### config.mk
export PLATFORM = asap7
export DESIGN_NAME = sub_stream
export DESIGN_NICKNAME = d
export VERILOG_FILES = /design/src/rtl/sub_stream.sv
export SDC_FILE = /design/constraint.sdc
export NUM_CORES = 1
export LEC_CHECK = 0
export BUFFER_PORTS_ARGS = -buffer_cell BUFx2_ASAP7_75t_R
export CAP_MARGIN = 20
export CORE_MARGIN = 1
export CORE_UTILIZATION = 50
export CORNER = BC
export CTS_BUF_LIST = BUFx16f_ASAP7_75t_R
export CTS_CLUSTER_SIZE = 12
export DETAILED_ROUTE_END_ITERATION = 10
export PLACE_DENSITY_LB_ADDON = 0.1
export SYNTH_ARGS = -nofsm -noshare
export SYNTH_HDL_FRONTEND = slang
export SYNTH_SLANG_ARGS = --single-unit
### constraint.sdc
# times in ps, capacitances in fF
create_clock -name clk -period 540 [get_ports clk]
set_input_delay 54 -clock clk [delete_from_list [all_inputs] [get_ports clk]]
set_output_delay 54 -clock clk [all_outputs]
set_load 2 [all_outputs]
### src/rtl/sub_stream.sv
// rtl/sub_stream.sv - registered signed subtractor with a 2-entry valid/ready output buffer
//
// Purpose:
//   Computes diff = a - b on dim-bit two's-complement operands and reports signed overflow.
//   Each accepted operation is stored in a 2-entry in-order buffer. Downstream backpressure
//   stalls the input side and never drops a result. ovf_cnt counts accepted operations that
//   overflowed and saturates at all-ones.
//
// Configuration macro:
//   SUB_STREAM_SATURATE_EN - when defined, an overflowing result clamps to +max or -min.
//                            Without it the result wraps to the low dim bits.
//
// Ports:
//   clk        in   1      rising-edge clock
//   rst        in   1      synchronous reset, active-high
//   in_valid   in   1      a/b valid this cycle
//   in_ready   out  1      block can accept a/b this cycle (buffer not full)
//   a          in   dim    minuend, signed
//   b          in   dim    subtrahend, signed
//   out_valid  out  1      head of buffer valid
//   out_ready  in   1      downstream consumes head this cycle
//   diff       out  dim    result at head, signed
//   ovf        out  1      signed overflow of the result at head
//   ovf_cnt    out  cnt_w  saturating count of accepted operations that overflowed
//   ovf_clr    in   1      synchronous clear of ovf_cnt (wins over an increment)
module sub_stream #(
  parameter int dim   = 14,
  parameter int cnt_w = 16
) (
  input  logic             clk,
  input  logic             rst,
  input  logic             in_valid,
  output logic             in_ready,
  input  logic [dim-1:0]   a,
  input  logic [dim-1:0]   b,
  output logic             out_valid,
  input  logic             out_ready,
  output logic [dim-1:0]   diff,
  output logic             ovf,
  output logic [cnt_w-1:0] ovf_cnt,
  input  logic             ovf_clr
);

  // One extra bit makes the difference exact; overflow shows up as the top two bits disagreeing.
  logic [dim:0]   fulldiff;
  logic           new_ovf;
  logic [dim-1:0] new_diff;

  assign fulldiff = {a[dim-1], a} - {b[dim-1], b};
  assign new_ovf  = fulldiff[dim] ^ fulldiff[dim-1];

`ifdef SUB_STREAM_SATURATE_EN
  localparam logic [dim-1:0] SAT_MAX = {1'b0, {(dim-1){1'b1}}};
  localparam logic [dim-1:0] SAT_MIN = {1'b1, {(dim-1){1'b0}}};

  always_comb begin
    new_diff = fulldiff[dim-1:0];
    if (new_ovf) begin
      new_diff = fulldiff[dim] ? SAT_MIN : SAT_MAX;
    end
  end
`else
  always_comb begin
    new_diff = fulldiff[dim-1:0];
  end
`endif

  // The head entry drives the outputs directly. The tail entry is only used when two results are held.
  logic [1:0]       count_q,     count_d;
  logic [dim-1:0]   head_diff_q, head_diff_d;
  logic             head_ovf_q,  head_ovf_d;
  logic [dim-1:0]   tail_diff_q, tail_diff_d;
  logic             tail_ovf_q,  tail_ovf_d;
  logic [cnt_w-1:0] ovf_cnt_q,   ovf_cnt_d;

  logic accept;
  logic pop;

  // Both handshake signals come from registered state only, so out_ready never reaches in_ready.
  assign in_ready  = (count_q != 2'd2);
  assign out_valid = (count_q != 2'd0);
  assign diff      = head_diff_q;
  assign ovf       = head_ovf_q;
  assign ovf_cnt   = ovf_cnt_q;

  assign accept = in_valid && in_ready;
  assign pop    = out_valid && out_ready;

  always_comb begin
    count_d     = count_q;
    head_diff_d = head_diff_q;
    head_ovf_d  = head_ovf_q;
    tail_diff_d = tail_diff_q;
    tail_ovf_d  = tail_ovf_q;

    if (accept && !pop) begin
      count_d = count_q + 2'd1;
      if (count_q == 2'd0) begin
        head_diff_d = new_diff;
        head_ovf_d  = new_ovf;
      end else begin
        tail_diff_d = new_diff;
        tail_ovf_d  = new_ovf;
      end
    end else if (pop && !accept) begin
      count_d     = count_q - 2'd1;
      head_diff_d = tail_diff_q;
      head_ovf_d  = tail_ovf_q;
    end else if (pop && accept) begin
      // Accepting requires count < 2 and popping requires count > 0, so count is 1 here.
      // The new result replaces the head directly.
      head_diff_d = new_diff;
      head_ovf_d  = new_ovf;
    end
  end

  always_comb begin
    ovf_cnt_d = ovf_cnt_q;
    if (ovf_clr) begin
      ovf_cnt_d = '0;
    end else if (accept && new_ovf && !(&ovf_cnt_q)) begin
      ovf_cnt_d = ovf_cnt_q + 1'b1;
    end
  end

  always_ff @(posedge clk) begin
    if (rst) begin
      count_q     <= 2'd0;
      head_diff_q <= '0;
      head_ovf_q  <= 1'b0;
      tail_diff_q <= '0;
      tail_ovf_q  <= 1'b0;
      ovf_cnt_q   <= '0;
    end else begin
      count_q     <= count_d;
      head_diff_q <= head_diff_d;
      head_ovf_q  <= head_ovf_d;
      tail_diff_q <= tail_diff_d;
      tail_ovf_q  <= tail_ovf_d;
      ovf_cnt_q   <= ovf_cnt_d;
    end
  end

endmodule
==> results of run 1 <==
synthesized netlist by cell type (6+ instances only):
master / number / area, um2
AND3x1: 13 / 1.14
OA211x2: 26 / 3.03
INVx1: 59 / 2.58
NAND2x1: 32 / 2.80
XNOR2x2: 25 / 4.01
OAI21x1: 7 / 0.816
AOI211x1: 6 / 1.05
BUFx2: 11 / 0.802
AO21x1: 24 / 2.10
AOI21x1: 6 / 0.700
AND2x2: 22 / 1.92
MAJx2: 13 / 1.71
OR3x1: 9 / 0.787
OA21x2: 9 / 0.919
DFFHQNx1: 48 / 14.0
NOR2x1: 12 / 1.05
routing by layer:
layer | track usage, % | up-vias | wire length, um
M3 | 14.3 | 130 | 350
M6 | 0 | 0 | 0
M1 | - | 1291 | -
M2 | 17.2 | 1573 | 315
M7 | 0 | - | 0
M5 | 2.98 | 0 | 42
M4 | 2.59 | 38 | 65
metrics by stage:
| stage | std cells | hold WS (ps) | area (um2) | utilization [%] |
|---|---|---|---|---|
| final | 485 | 40.7 | 51.6 | 60.1 |
| after global routing | 485 | 41.8 | 51.6 | 60.1 |
| after CTS | 485 | 41.3 | 51.6 | 60.1 |
| after detailed placement | 477 | 40.5 | 49.8 | 58.1 |
| after global placement | 477 | 40.3 | 49.8 | 58.1 |
| after floorplan | 358 | 39.0 | 44.1 | - |
flip-flops by register name, summed over array words and instances, names as in the netlist:
name         cells
tail_ovf_q       1
ovf_cnt         16
ovf              1
diff            14
count_q          2
tail_diff_q     14
cell families after synthesis:
logic type	Yosys count	share of synthesized area (%)
xor gates and xnor gates	29	10.6
adders and majority gates	15	4.79
buffers and inverters	77	8.78
AOI/OAI and AO/OA	87	22.6
and+or+nand+nor	102	21.6
DFF	48	31.7
worst reg2reg max path, stage by stage (launching register included):
cell	delay (ps)
DFFHQNx1	54
INVx1	18
NAND2x1	22
AND3x1	61
NAND2x1	12
OA211x2	28
AO21x1	16
AND2x2	14
area by class of cell:
cell class	count	share of cell area, %
clock inverter	3	0.339
inverter	63	5.46
multi-input combinational	233	50.9
clock buffer	5	3.11
tap	68	3.84
sequential	48	27.1
timing repair buffer	65	9.19
worst paths after layout:
path                                         startpoint  slack (ps)                       end  depth (start not counted)
worst max-delay path                               a[0]         131  ovf_cnt[14]$_SDFFE_PP0P_                         18
worst min-delay path               diff[4]$_SDFFE_PP0P_          41      diff[4]$_SDFFE_PP0P_                          1
worst min register to register     diff[4]$_SDFFE_PP0P_          41      diff[4]$_SDFFE_PP0P_                          1
worst max register to register  count_q[0]$_SDFFE_PP0P_         312      diff[1]$_SDFFE_PP0P_                          7
power by group through the flow:
stage,Sequential (W),Clock [W],Combinational [W]
after detailed placement,0.000156,0,0.000112
final,0.000153,0.000139,0.000112
after global placement,0.000156,0,0.000111
after floorplan,0.000155,0,0.0000919
after CTS,0.000153,0.000140,0.000112
after global routing,0.000153,0.000144,0.000117
==> results.toml, run 1 <==
[outcome]
status = "completed"

[sta]
drv_slew = 0
tns_ps = 0
skew_ps = 2.25
fin_crit_sh_pct = 75.8
setup_violations = 0
period_minus_slack_ps = 409
tightestPinTransition_ps = 110
fin_ws_ps = 131
hold_viol = 0
clock.fmax_mhz = 2440
slew_headroom_pct = 65.6
rsz0062_at_grt = "false"

[floorplan]
core_um2 = 85.8
ios = 66
die_h_um = 11.4
initial_utilization_pct = 51.5
die_width_um = 11.4
dieArea_um2 = 130
rows = 34

[drt]
first_pass_iters = 2
drc_errors = 0
wire_per_inst_um = 1.59
vias = 3032
vias_per_cell = 6.25
routed_wl_um = 773
first_iter_violations = 83
ant_nets = 0

[power]
clockPowerShare_pct = 34.5
p_sw_w = 0.000112
p_total_w = 0.000404
switching_share_pct = 27.8
power_frac_comb_pct = 27.6
p_per_area_nw_per_um2 = 7830
p_int_w = 0.000291
pwr-share-seq_pct = 37.8
p_leak_nw = 33.5
ir_drop_mv = 2.57

[clocking]
cts_resized = 0
numCtsBuffers = 5
clk_pin_slew_ps = 9
ctsLongestPathBuffers = 2
cts_setup_buffers = 0
cts.hold.buffers_added = 0
h-tree-depth = 2
clock_latency_ps = 32
cts_tree = "built"
clock-root-buffer = "BUFx16f"
cts_sinks = 48

[run]
cap_viol_max_count = 0

[synthesis]
ys_types = 35
synth.cell_area_um2 = 44.1
syn_inst = 358
synth-main-ff-cell = "DFFHQNx1"
ys_seq_elements = 48
synth_fp_nets = 393
yosys_warnings = 1
avgSynthCellArea_um2 = 0.123
yosysSeqAreaShare_pct = 31.7
async_flop_share_pct = 0

[placed_design]
place.port_buffers = 65
place_hpwl_um = 608
gp_congestion = 0.528
post-place-ws_ps = 92.9

[layout]
fin_nets = 451
antenna_cells = 0
layout-drive-gt1-share_pct = 43.4
fill_cells = 514
multi_input_area_um2 = 26.3
regArea_um2 = 14.0
final_common_cell = "BUFx2"
area_growth_pct = 16.8
final_cell_mix = "BUFx2, INVx1, DFFHQNx1"

[global_routing]
grt_pass1_wl_um = 1270
grt-ovfl-total = 0
grt_start_max_net_pins = 23
grt_pass1_vias = 2999
grt_usage_pct = 7.58

[critical_path]
path_cells = "BUFx2 > INVx1 > OA211x2 > AO221x1 > AOI221x1 > AO21x1 > AND2x2 > MAJx2 > MAJx2 > FAx1 > XNOR2x2 > OA211x2 > AND3x4 > NAND2x2 > OR2x6 > OR3x1 > AO221x1 > INVx2"
critPathKind = "input port to register"
worst_setup_path_end_kind = "register"
crit_buf_inv = 3
crit_fanout = 5
slowest_stage = "FAx1"
critPathLaunchType = "input port"
cp_top_family = "compound AO/OA/AOI/OAI gates"
crit_path_max_incr_delay_ps = 40
crit_required_ps = 563
crit_arrival_ps = 432

[worst_hold_path]
hp-class = "register to register"
Note: power is estimated with default switching activity, not from simulation.
==> run 2: changes to the inputs <==
==> constraint.sdc (replaced) <==
# times in ps, capacitances in fF
create_clock -name clk -period 340 [get_ports clk]
set_input_delay 34 -clock clk [delete_from_list [all_inputs] [get_ports clk]]
set_output_delay 34 -clock clk [all_outputs]
set_load 2 [all_outputs]
==> run 2 against run 1 <==
  * The flow now finishes with violations (negative setup slack)
  * Critical path depth shrank 1
  * Clock power increased by 56%
  * Clock-buffer cell count stayed put
  * Die area unchanged
  * Global-route usage grew 0.44 points
  * Non-clock buffer count grew 48
  * Largest cell class unchanged
  * Largest power group unchanged
  * Highest routed layer unchanged
==> results.toml, run 2 (synthesis results as in run 1) <==
[outcome]
status = "finished with violations"
violations = "negative setup slack"

[clocking]
clk_pin_slew_ps = 9
clock-root-buffer = "BUFx16f"
cts_tree = "built"
ctsLongestPathBuffers = 2
numCtsBuffers = 5
h-tree-depth = 2
clock_latency_ps = 32
cts_sinks = 48

[drt]
ant_nets = 0
first_iter_violations = 73
vias_per_cell = 6.22
first_pass_iters = 4
wire_per_inst_um = 1.53
drc_errors = 0
vias = 3315
routed_wl_um = 818

[sta]
hold_viol = 0
tns_ps = -98.3
skew_ps = 2.01
period_minus_slack_ps = 359
tightestPinTransition_ps = 110
drv_slew = 0
rsz0062_at_grt = "true"
slew_headroom_pct = 65.5
fin_ws_ps = -18.8
fin_crit_sh_pct = 106
clock.fmax_mhz = 2790
setup_violations = 11

[critical_path]
critPathKind = "input port to register"
critPathLaunchType = "input port"
worstSetupStartpoint = "b[0]"
crit_fanout = 4
r2r_start = "count_q[0]$_SDFFE_PP0P_"
crit_arrival_ps = 381
worst_setup_path_end_kind = "register"
crit_required_ps = 362

[layout]
largest_reg_flops = 16
fin_area_um2 = 56.1
fin_nets = 499
final_cell_mix = "BUFx2, INVx1, DFFHQNx1"
final_common_cell = "BUFx2"
antenna_cells = 0
layout-drive-gt1-share_pct = 49.5
post-route-util_pct = 65.5
area_growth_pct = 27.2

[power]
switching_share_pct = 27.2
p_int_w = 0.000486
p_total_w = 0.000667
p_per_area_nw_per_um2 = 11900
p_sw_w = 0.000182
ir_drop_mv = 4.03
power_frac_comb_pct = 31.1
p_leak_nw = 37.5
clockPowerShare_pct = 32.5
pwr-share-seq_pct = 36.4

[floorplan]
initial_utilization_pct = 51.5
die_width_um = 11.4
ios = 66
core_um2 = 85.8
die_h_um = 11.4
rows = 34
dieArea_um2 = 130

[placed_design]
dpl-instance-area_um2 = 53.6
place_hpwl_um = 652
place.port_buffers = 65
gp_congestion = 0.527
post-place-ws_ps = -63.2

[global_routing]
grt_pass1_vias = 3120
grt_usage_pct = 8.02
grt-ovfl-total = 0
grt_start_max_net_pins = 23
grt_pass1_wl_um = 1340

[run]
cap_viol_max_count = 0

[worst_hold_path]
worstHoldStart = "ovf_clr"
hp-class = "input port to register"
run 2: cell count changes in the layout (fill, tap and decap cells not counted), sizes merged:
cell,change
BUF,+48
run 2: layout make-up:
| cell class | instances | area [um2] |
|---|---|---|
| well taps | 68 | 1.98 |
| clock inverters | 3 | 0.146 |
| flip-flops and latches | 48 | 14.0 |
| multi-input cells | 233 | 26.3 |
| inverters | 63 | 2.90 |
| repair buffers | 113 | 9.24 |
| fillers | 499 | 29.6 |
| clock buffers | 5 | 1.60 |
run 2: path summary, 6_finish.rpt:
check                              to  slack, ps  cells past startpoint
max          ovf_cnt[14]$_SDFFE_PP0P_        -19                     17
min           ovf_cnt[6]$_SDFFE_PP0P_         24                      3
max reg2reg      diff[1]$_SDFFE_PP0P_        108                      7
min reg2reg      diff[3]$_SDFFE_PP0P_         41                      1
run 2: metrics by stage:
step                hold WS (ps)  std cells
CTS                         23.8        529
floorplan                   39.0        358
global placement            40.6        519
detailed placement          40.0        519
finish                      23.7        533
global route                24.7        533
run 2: critical path, stage by stage:
cell and delay, ps:
BUFx2 12, OA211x2 27, AO221x1 26, AOI221x1 16, AO21x1 17, AND2x2 16
MAJx2 17, MAJx2 18, FAx1 45, XNOR2x2 27, OA211x2 24, AND3x4 22
NAND2x2 7, OR2x6 20, OR3x1 21, AO221x1 25, INVx2 5
run 2: power groups by stage:
stage,Combinational (W),Clock [W],Sequential [W]
2_1_floorplan,0.000146,0,0.000247
3_3_place_gp,0.000200,0,0.000248
3_5_place_dp,0.000201,0,0.000248
4_1_cts,0.000205,0.000219,0.000243
5_1_grt,0.000216,0.000225,0.000243
6_report,0.000207,0.000217,0.000243
run 2: repair_timing:
action | 4_1_cts | 5_1_grt
hold buffers | 0 | 0
setup buffers | 3 | 5
gates resized for setup | 4 | 2
pin swaps | 13 | 13
setup endpoints to repair | 14 | 15
run 2: metal layers:
metal | track usage, % | routed length (um)
M7 | 0 | 0
M6 | 0 | 0
M5 | 2.28 | 33
M4 | 2.33 | 67
M3 | 16.8 | 410
M2 | 17.5 | 307
==> run 3: changes to the inputs <==
--- a/config.mk
+++ b/config.mk
@@ -14,6 +14,7 @@
 export CTS_CLUSTER_SIZE = 12
 export DETAILED_ROUTE_END_ITERATION = 10
 export PLACE_DENSITY_LB_ADDON = 0.1
+export SETUP_SLACK_MARGIN = 2.0
 export SYNTH_ARGS = -nofsm -noshare
 export SYNTH_HDL_FRONTEND = slang
 export SYNTH_SLANG_ARGS = --single-unit
==> run 3 against run 2 <==
  * The run still ends with negative setup slack unresolved
  * Non-clock buffer count unchanged
  * Sequential share of layout area about the same
  * Sequential cell count unchanged
  * Sequential power about the same
  * Clock power about the same
  * Critical path depth unchanged
  * Clock skew about the same
  * Via count increased by 0.27%
  * Worst hold slack about the same
  * Total power about the same
  * Maximum frequency about the same
==> results.toml, run 3 (synthesis results as in run 1) <==
[sta]
hold_viol = 0
clock.fmax_mhz = 2790
setup_violations = 11
rsz0062_at_grt = "true"
tightestPinTransition_ps = 110
fin_crit_sh_pct = 106
skew_ps = 2.01
period_minus_slack_ps = 359
fin_ws_ps = -18.8
drv_slew = 0
slew_headroom_pct = 65.5

[clocking]
clk_pin_slew_ps = 9
ctsLongestPathBuffers = 2
cts_sinks = 48
clock_latency_ps = 32
numCtsBuffers = 5
cts_tree = "built"
clock-root-buffer = "BUFx16f"
h-tree-depth = 2

[critical_path]
crit_required_ps = 362
path_cells = "BUFx2 > OA211x2 > AO221x1 > AOI221x1 > AO21x1 > AND2x2 > MAJx2 > MAJx2 > FAx1 > XNOR2x2 > OA211x2 > AND3x4 > NAND2x2 > OR2x6 > OR3x1 > AO221x1 > INVx2"
crit_buf_inv = 2
worst_setup_path_end_kind = "register"
slowest_stage = "FAx1"
critPathLaunchType = "input port"
crit_path_max_incr_delay_ps = 45
cp_top_family = "compound AO/OA/AOI/OAI gates"
r2r_start = "count_q[0]$_SDFFE_PP0P_"
worstSetupStartpoint = "b[0]"
crit_arrival_ps = 381
critPathKind = "input port to register"
crit_fanout = 4

[global_routing]
grt_usage_pct = 8.06
grt_pass1_vias = 3131
grt-ovfl-total = 0
grt_pass1_wl_um = 1350
grt_start_max_net_pins = 23

[floorplan]
dieArea_um2 = 130
core_um2 = 85.8
die_h_um = 11.4
rows = 34
ios = 66
initial_utilization_pct = 51.5
die_width_um = 11.4

[drt]
first_iter_violations = 73
route.m3.wl_um = 409
vias_per_cell = 6.24
vias = 3324
ant_nets = 0
drc_errors = 0
m4WireLength_um = 69
wl_m2_um = 305
first_pass_iters = 4
routed_wl_um = 817
wire_per_inst_um = 1.53

[placed_design]
place.port_buffers = 65
place_inst = 519
place_hpwl_um = 652
gp_congestion = 0.527
post-place-ws_ps = -63.2

[layout]
post-route-util_pct = 65.5
layout-drive-gt1-share_pct = 49.5
antenna_cells = 0
final_cell_mix = "BUFx2, INVx1, DFFHQNx1"
final_common_cell = "BUFx2"
fin_nets = 499
layout.cells.non_filler = 533
largest_reg_flops = 16
area_growth_pct = 27.2

[power]
p_leak_nw = 37.5
ir_drop_mv = 4.03
p_per_area_nw_per_um2 = 11900

[worst_hold_path]
hp-class = "input port to register"
worstHoldStart = "ovf_clr"

[outcome]
status = "finished with violations"
violations = "negative setup slack"

[run]
cap_viol_max_count = 0
run 3: cell count changes in the layout (fill, tap and decap cells not counted):
| cell | delta |
|---|---|
| INVx2 | -1 |
| INVx3 | +1 |
run 3: worst paths after layout:
path	slack (ps)	endpoint	depth (start not counted)
worst max-delay path	-19	ovf_cnt[14]$_SDFFE_PP0P_	17
worst min-delay path	24	ovf_cnt[6]$_SDFFE_PP0P_	3
worst max register to register	108	diff[1]$_SDFFE_PP0P_	7
worst min register to register	41	diff[3]$_SDFFE_PP0P_	1
run 3: tightest hold or removal path, delay by kind of cell:
kind,cells,cell delay [ps]
and+or+nand+nor,1,14
buffers and inverters,1,11
AOI/OAI and AO/OA,1,7
run 3: layer usage:
metal  part of all wire (%)  GRT usage (%)
M5                      4.0           2.28
M4                      8.4           2.33
M6                        0              0
M7                        0              0
M3                       50           16.9
M2                       37           17.5
run 3: cell type report:
cell class / count / area, um2
clock buffer: 5 / 1.60
clock inverter: 3 / 0.146
fill: 499 / 29.6
inverter: 63 / 2.92
multi-input combinational: 233 / 26.3
sequential: 48 / 14.0
tap: 68 / 1.98
timing repair buffer: 113 / 9.24
run 3: per-stage QoR:
step | hold slack [ps] | cell area [um2] | power (W) | TNS, ps
2_1_floorplan | 39.0 | 44.2 | 0.000393 | -405
3_3_place_gp | 40.6 | 53.6 | 0.000448 | -618
3_5_place_dp | 40.0 | 53.6 | 0.000449 | -720
4_1_cts | 23.8 | 55.7 | 0.000667 | -125
5_1_grt | 24.7 | 56.2 | 0.000684 | -207
6_report | 23.7 | 56.2 | 0.000668 | -100
run 3: repair_timing:
action,in CTS,in global routing
hold buffers,0,0
pin swaps,14,14
resized for setup,5,2
endpoints found under the setup margin,14,15
setup buffers,3,5
run 3: where the power goes:
part / leakage [nW] / internal (W) / switching (W) / total (W)
combinational: 28.0 / 0.000115 / 0.0000925 / 0.000208
clock: 1.70 / 0.000136 / 0.0000810 / 0.000217
sequential: 7.84 / 0.000235 / 0.00000820 / 0.000243
total: 37.5 / 0.000486 / 0.000182 / 0.000668
